$ cat src/rtl/regfile_sb_if.sv
// Register-file port bundle: write port, two read ports and the issue/scoreboard handshake.
// master drives addresses, data and issue requests; slave returns read data and hazard flags.
interface regfile_sb_if #(
    parameter int XLEN = 32,
    parameter int AW   = 5
);
    logic [2:0]      we;
    logic [AW-1:0]   wa;
    logic [XLEN-1:0] wd;
    logic [AW-1:0]   ra1;
    logic [AW-1:0]   ra2;
    logic [XLEN-1:0] rd1;
    logic [XLEN-1:0] rd2;
    logic            iss_v;
    logic [AW-1:0]   iss_rd;
    logic            busy1;
    logic            busy2;
    logic            iss_stall;

    modport master (
        output we, wa, wd, ra1, ra2, iss_v, iss_rd,
        input  rd1, rd2, busy1, busy2, iss_stall
    );

    modport slave (
        input  we, wa, wd, ra1, ra2, iss_v, iss_rd,
        output rd1, rd2, busy1, busy2, iss_stall
    );
endinterface

$ cat src/rtl/regfile_sb.sv
// Register file with extending write port, write-through bypass and a pending-write
// scoreboard that flags RAW (busyN) and WAW (iss_stall) hazards combinationally.
module regfile_sb #(
    parameter int XLEN = 32,
    parameter int NREG = 32,
    parameter int AW   = $clog2(NREG)
) (
    input  logic         clk,
    input  logic         rst,
    regfile_sb_if.slave  bus
);

    logic [XLEN-1:0] regs [NREG];
    logic [NREG-1:0] pending;
    logic [NREG-1:0] pend_nxt;
    logic [XLEN-1:0] wr_val;
    logic            wr_mode_ok;
    logic            wr_valid;
    logic            hit1;
    logic            hit2;
    logic            hit_iss;
    logic            iss_set;

    always_comb begin
        wr_val = '0;
        case (bus.we)
            3'b001:  wr_val = XLEN'(bus.wd[7:0]);
            3'b010:  wr_val = XLEN'($signed(bus.wd[7:0]));
            3'b011:  wr_val = XLEN'(bus.wd[15:0]);
            3'b100:  wr_val = XLEN'($signed(bus.wd[15:0]));
            3'b101:  wr_val = bus.wd;
            default: wr_val = '0;
        endcase
    end

    // A write in a reset cycle is discarded, so it must not bypass or resolve hazards either.
    assign wr_mode_ok = (bus.we >= 3'b001) && (bus.we <= 3'b101);
    assign wr_valid   = wr_mode_ok && (bus.wa != '0) && !rst;

    assign hit1    = wr_valid && (bus.wa == bus.ra1);
    assign hit2    = wr_valid && (bus.wa == bus.ra2);
    assign hit_iss = wr_valid && (bus.wa == bus.iss_rd);

    assign bus.rd1 = hit1 ? wr_val : ((bus.ra1 == '0) ? '0 : regs[bus.ra1]);
    assign bus.rd2 = hit2 ? wr_val : ((bus.ra2 == '0) ? '0 : regs[bus.ra2]);

    assign bus.busy1 = (bus.ra1 != '0) && pending[bus.ra1] && !hit1;
    assign bus.busy2 = (bus.ra2 != '0) && pending[bus.ra2] && !hit2;

    // A writeback landing on the issue target this cycle resolves the WAW hazard.
    assign bus.iss_stall = bus.iss_v && (bus.iss_rd != '0) && pending[bus.iss_rd] && !hit_iss;
    assign iss_set       = bus.iss_v && (bus.iss_rd != '0) && !bus.iss_stall;

    // Clear first, then set, so a same-register issue and writeback leave the bit pending.
    always_comb begin
        pend_nxt = pending;
        if (wr_valid) begin
            pend_nxt[bus.wa] = 1'b0;
        end
        if (iss_set) begin
            pend_nxt[bus.iss_rd] = 1'b1;
        end
        pend_nxt[0] = 1'b0;
    end

    always_ff @(posedge clk) begin
        if (rst) begin
            pending <= '0;
        end else begin
            pending <= pend_nxt;
        end
    end

    always_ff @(posedge clk) begin
        if (rst) begin
            for (int i = 0; i < NREG; i++) begin
                regs[i] <= '0;
            end
        end else if (wr_valid) begin
            regs[bus.wa] <= wr_val;
        end
    end

endmodule

$ cat src/flat_wrapper.sv
// flat-port wrapper written by rule: the top's interface ports become plain ports
module regfile_sb_flat 
#(
    parameter int XLEN = 32,
    parameter int NREG = 32,
    parameter int AW   = $clog2(NREG)
)
  (clk, rst, bus_we, bus_wa, bus_wd, bus_ra1, bus_ra2, bus_iss_v, bus_iss_rd, bus_rd1, bus_rd2, bus_busy1, bus_busy2, bus_iss_stall);
  regfile_sb_if #(.XLEN(XLEN), .AW(AW)) bus_i ();
  input  logic clk;
  input  logic rst;
  input wire logic [$bits(bus_i.we)-1:0] bus_we;
  input wire logic [$bits(bus_i.wa)-1:0] bus_wa;
  input wire logic [$bits(bus_i.wd)-1:0] bus_wd;
  input wire logic [$bits(bus_i.ra1)-1:0] bus_ra1;
  input wire logic [$bits(bus_i.ra2)-1:0] bus_ra2;
  input wire logic [$bits(bus_i.iss_v)-1:0] bus_iss_v;
  input wire logic [$bits(bus_i.iss_rd)-1:0] bus_iss_rd;
  output wire logic [$bits(bus_i.rd1)-1:0] bus_rd1;
  output wire logic [$bits(bus_i.rd2)-1:0] bus_rd2;
  output wire logic [$bits(bus_i.busy1)-1:0] bus_busy1;
  output wire logic [$bits(bus_i.busy2)-1:0] bus_busy2;
  output wire logic [$bits(bus_i.iss_stall)-1:0] bus_iss_stall;
  assign bus_i.we = bus_we;
  assign bus_i.wa = bus_wa;
  assign bus_i.wd = bus_wd;
  assign bus_i.ra1 = bus_ra1;
  assign bus_i.ra2 = bus_ra2;
  assign bus_i.iss_v = bus_iss_v;
  assign bus_i.iss_rd = bus_iss_rd;
  assign bus_rd1 = bus_i.rd1;
  assign bus_rd2 = bus_i.rd2;
  assign bus_busy1 = bus_i.busy1;
  assign bus_busy2 = bus_i.busy2;
  assign bus_iss_stall = bus_i.iss_stall;
  regfile_sb #(.XLEN(XLEN), .NREG(NREG), .AW(AW)) u_core (.clk(clk), .rst(rst), .bus(bus_i));
endmodule
$ cat config.mk
export PLATFORM = asap7
export DESIGN_NAME = regfile_sb_flat
export DESIGN_NICKNAME = d
export VERILOG_FILES = /design/src/rtl/regfile_sb_if.sv /design/src/rtl/regfile_sb.sv /design/src/flat_wrapper.sv
export SDC_FILE = /design/constraint.sdc
export NUM_CORES = 2
export LEC_CHECK = 0
export BUFFER_PORTS_ARGS = -buffer_cell BUFx2_ASAP7_75t_R
export CAP_MARGIN = 10
export CORE_ASPECT_RATIO = 1.4
export CORE_MARGIN = 0.75
export CORE_UTILIZATION = 45
export CORNER = TC
export DETAILED_ROUTE_END_ITERATION = 10
export SLEW_MARGIN = 20
export SYNTH_ARGS = -nofsm -noshare
export SYNTH_HDL_FRONTEND = slang
export SYNTH_SLANG_ARGS = --single-unit
export TNS_END_PERCENT = 5
$ cat constraint.sdc
# times in ps, capacitances in fF
create_clock -name clk -period 935 [get_ports clk]
set_input_delay 140.25 -clock clk [delete_from_list [all_inputs] [get_ports clk]]
set_output_delay 140.25 -clock clk [all_outputs]
set_load 5 [all_outputs]
==> run metrics <==
First DRT Iteration DRCs=2076; I/O pin total=125; RSZ-0062 raised after global routing=no; global-route layer with the greatest usage=M3; Setup TNS Final=0 ps; Pwr per Cell Area=3500 nW/um^2; clock root buffer=BUFx16f; cell-internal power=2.17 mW; vias in the first global route=57800; FMAX=1.20 GHz; CTS clk-pin slew, worst paths=17 ps; outcome=finished, final reports clean; Worst Path Required=795 ps; clock group share of total power=38.6%; critical path type=in2out; Starting Density=45.2%; NetSw=0.833 mW; grt M3 use=40.5%; via count=71900; Lkg Pwr=730 nW; fillers=9275; TritonCTS clock tree=built; Inserted Clock Buffers=54; Worst EP arrival=696 ps; Worst-Skew Late Latency=98 ps; nets@finish=6180; switching part of the total=27.7%; CTS H-Tree Depth=2; post-route clock period utilization=89.4%; CTS Hold Bufs=0; gr ovfl total=0; CTS Sinks=1023; fin crit period=836 ps; Syn Nets=6542; antenna cells=0; area delta synth->final=2.02%; critical-path cell list=BUFx8, INVx4, BUFx3, AO21x1, AOI221x1, AO221x1, AO32x1, BUFx2; worst-path maximum fanout=112; Max-slew headroom=8.44%; Final Hold Vio Count=0; post-synthesis sequential area ratio=35.4%; WL final=33600 um; Yosys warning total=1; HPWL after detailed placement=19900 um; Post-CTS Setup Inserts=0; DR vias/cell=10.8; post-synthesis cell count=6484; antenna viol nets, final=0; Die ar.=2010 sq um; layout cell share with drive strength beyond 1=26.7%; Startpoint Class=input port; largest net degree at the start of global routing=116; Worst-Margin Slew=293 ps; CP max stage delay=135 ps; Comb pwr share=17.5%; Synth Flop Type=DFFHQNx1; die width=38.1 um; total of max-cap violations=0; maximum VDD drop=1890 uV; first-pass GRT wire length=44100 um; endpoint class of the critical path=primary output; final setup fails=0; GR Util M4=6.62%; Async S/R FF share, synth=0%; mean routed wirelength per cell=5.06 um; core outline area=1870 sq um; GP Congestion=0.630; PostCTS Resize Cnt=0; gr usage total=19.2%; Cell variety after synth=42; Seq pwr share=43.8%; Syn Area/Cell=0.130 sq um; M2 layer usage reported by global route=39.7%; Worst Skew=6.18 ps; CP max-delay cell=INVx4; DRC violations left=0; final hold slack=52.7 ps; Die Y=52.7 um; I/O Buffers=124; register bit total from synthesis=1023; mapped cell area=842 sq um; router iterations before antenna repair=5; Hold Crit Class=reg2reg; max-slew violation count=0; # rows=189; Clock Path Buffers=3
## cells in the final DEF (no fill, tap or decap), drive strengths merged
cell    count
AND2      308
NOR2       93
AO33       60
AO22        4
XNOR2      10
AOI21      28
BUF       418
AND5        6
XOR2        5
AOI22      71
OAI22     766
AO31        1
INV       607
OA22       10
OA211     634
AO222       4
OAI21     109
AOI221     49
OA21      132
NAND2     671
AOI211      3
OR4        21
AND4       14
AO21      461
AND3       43
OR5        32
OA33        2
OR2         8
AO221     106
AO32      215
OR3       246
DFFHQN   1023
## worst max-delay path, delay by kind of cell
| family | cells | cell delay (ps) |
|---|---|---|
| compound gates | 4 | 135 |
| buf+inv | 4 | 274 |
## per-layer routing
metal | up-vias | wire length [um]
M2 | 40400 | 9910
M7 | - | 3
M3 | 7400 | 16600
M6 | 2 | 54
M1 | 23000 | -
M4 | 1074 | 5180
M5 | 42 | 1800
## power groups by stage
stage	clock network (mW)	logic, mW	registers, mW
after floorplan	0	0.396	1.36
after global placement	0	0.508	1.36
after detailed placement	0	0.509	1.36
after CTS	1.15	0.510	1.32
after global routing	1.19	0.531	1.32
final	1.16	0.527	1.32
## area by class of cell
cell class	count	area (sq um)	share of cell area [%]
Clock buffer	92	29.0	3.38
Clock inverter	2	0.146	0.0170
Inverter	605	26.9	3.12
Multi-Input combinational cell	4112	460	53.5
Sequential cell	1023	298	34.7
Tap cell	473	13.8	1.60
Timing Repair Buffer	326	31.1	3.62
## final timing paths
check	cells after the start	startpoint	end	slack [ps]
worst max-delay path	8	bus_ra1[0]	bus_rd1[8]	99
worst max register to register	6	u_core.pending[31]	u_core.pending[4]	570
worst min-delay path	1	u_core.regs[20][24]	u_core.regs[20][24]	53
worst min register to register	1	u_core.regs[20][24]	u_core.regs[20][24]	53
## logic make-up (layout without fill, tap and decap cells)
logic type	Yosys count	after routing	share of synthesized area, %
xor+xnor	15	15	0.286
compound gates	2655	2655	39.0
flops	1023	1023	35.4
simple gates	1442	1442	15.3
buf+inv	1349	1025	10.0
## metrics by stage
step / instance area, sq um / worst slack [ps] / total power, mW / instances / util (%)
after global routing: 859 / 127 / 3.03 / 6633 / 46.1
after CTS: 858 / 191 / 2.98 / 6629 / 46.0
after detailed placement: 829 / 192 / 1.87 / 6535 / 44.4
final: 859 / 98.8 / 3.01 / 6633 / 46.1
after floorplan: 842 / 402 / 1.76 / 6484 / -
after global placement: 829 / 187 / 1.87 / 6531 / 44.4
## synth_stat cells, drive strengths merged (32+ instances only)
| master | n | area [sq um] |
|---|---|---|
| NAND2 | 671 | 59.2 |
| AO21 | 461 | 40.3 |
| AO221 | 106 | 15.5 |
| AO32 | 215 | 25.1 |
| NOR2 | 93 | 8.14 |
| AND3 | 43 | 3.76 |
| OR3 | 246 | 21.5 |
| OAI21 | 109 | 12.7 |
| AOI221 | 49 | 10.0 |
| AND2 | 308 | 26.9 |
| DFFHQN | 1023 | 298 |
| BUF | 744 | 57.6 |
| AO33 | 60 | 8.75 |
| OA211 | 634 | 73.9 |
| OR5 | 32 | 3.73 |
| AOI22 | 71 | 10.4 |
| OAI22 | 766 | 112 |
| OA21 | 132 | 13.5 |
| INV | 605 | 26.6 |
## state kept, by name, summed over array words and instances, names as in the netlist
| register | flops |
|---|---|
| u_core.pending | 31 |
| u_core.regs | 992 |
Note: power is estimated with default switching activity, not from simulation.
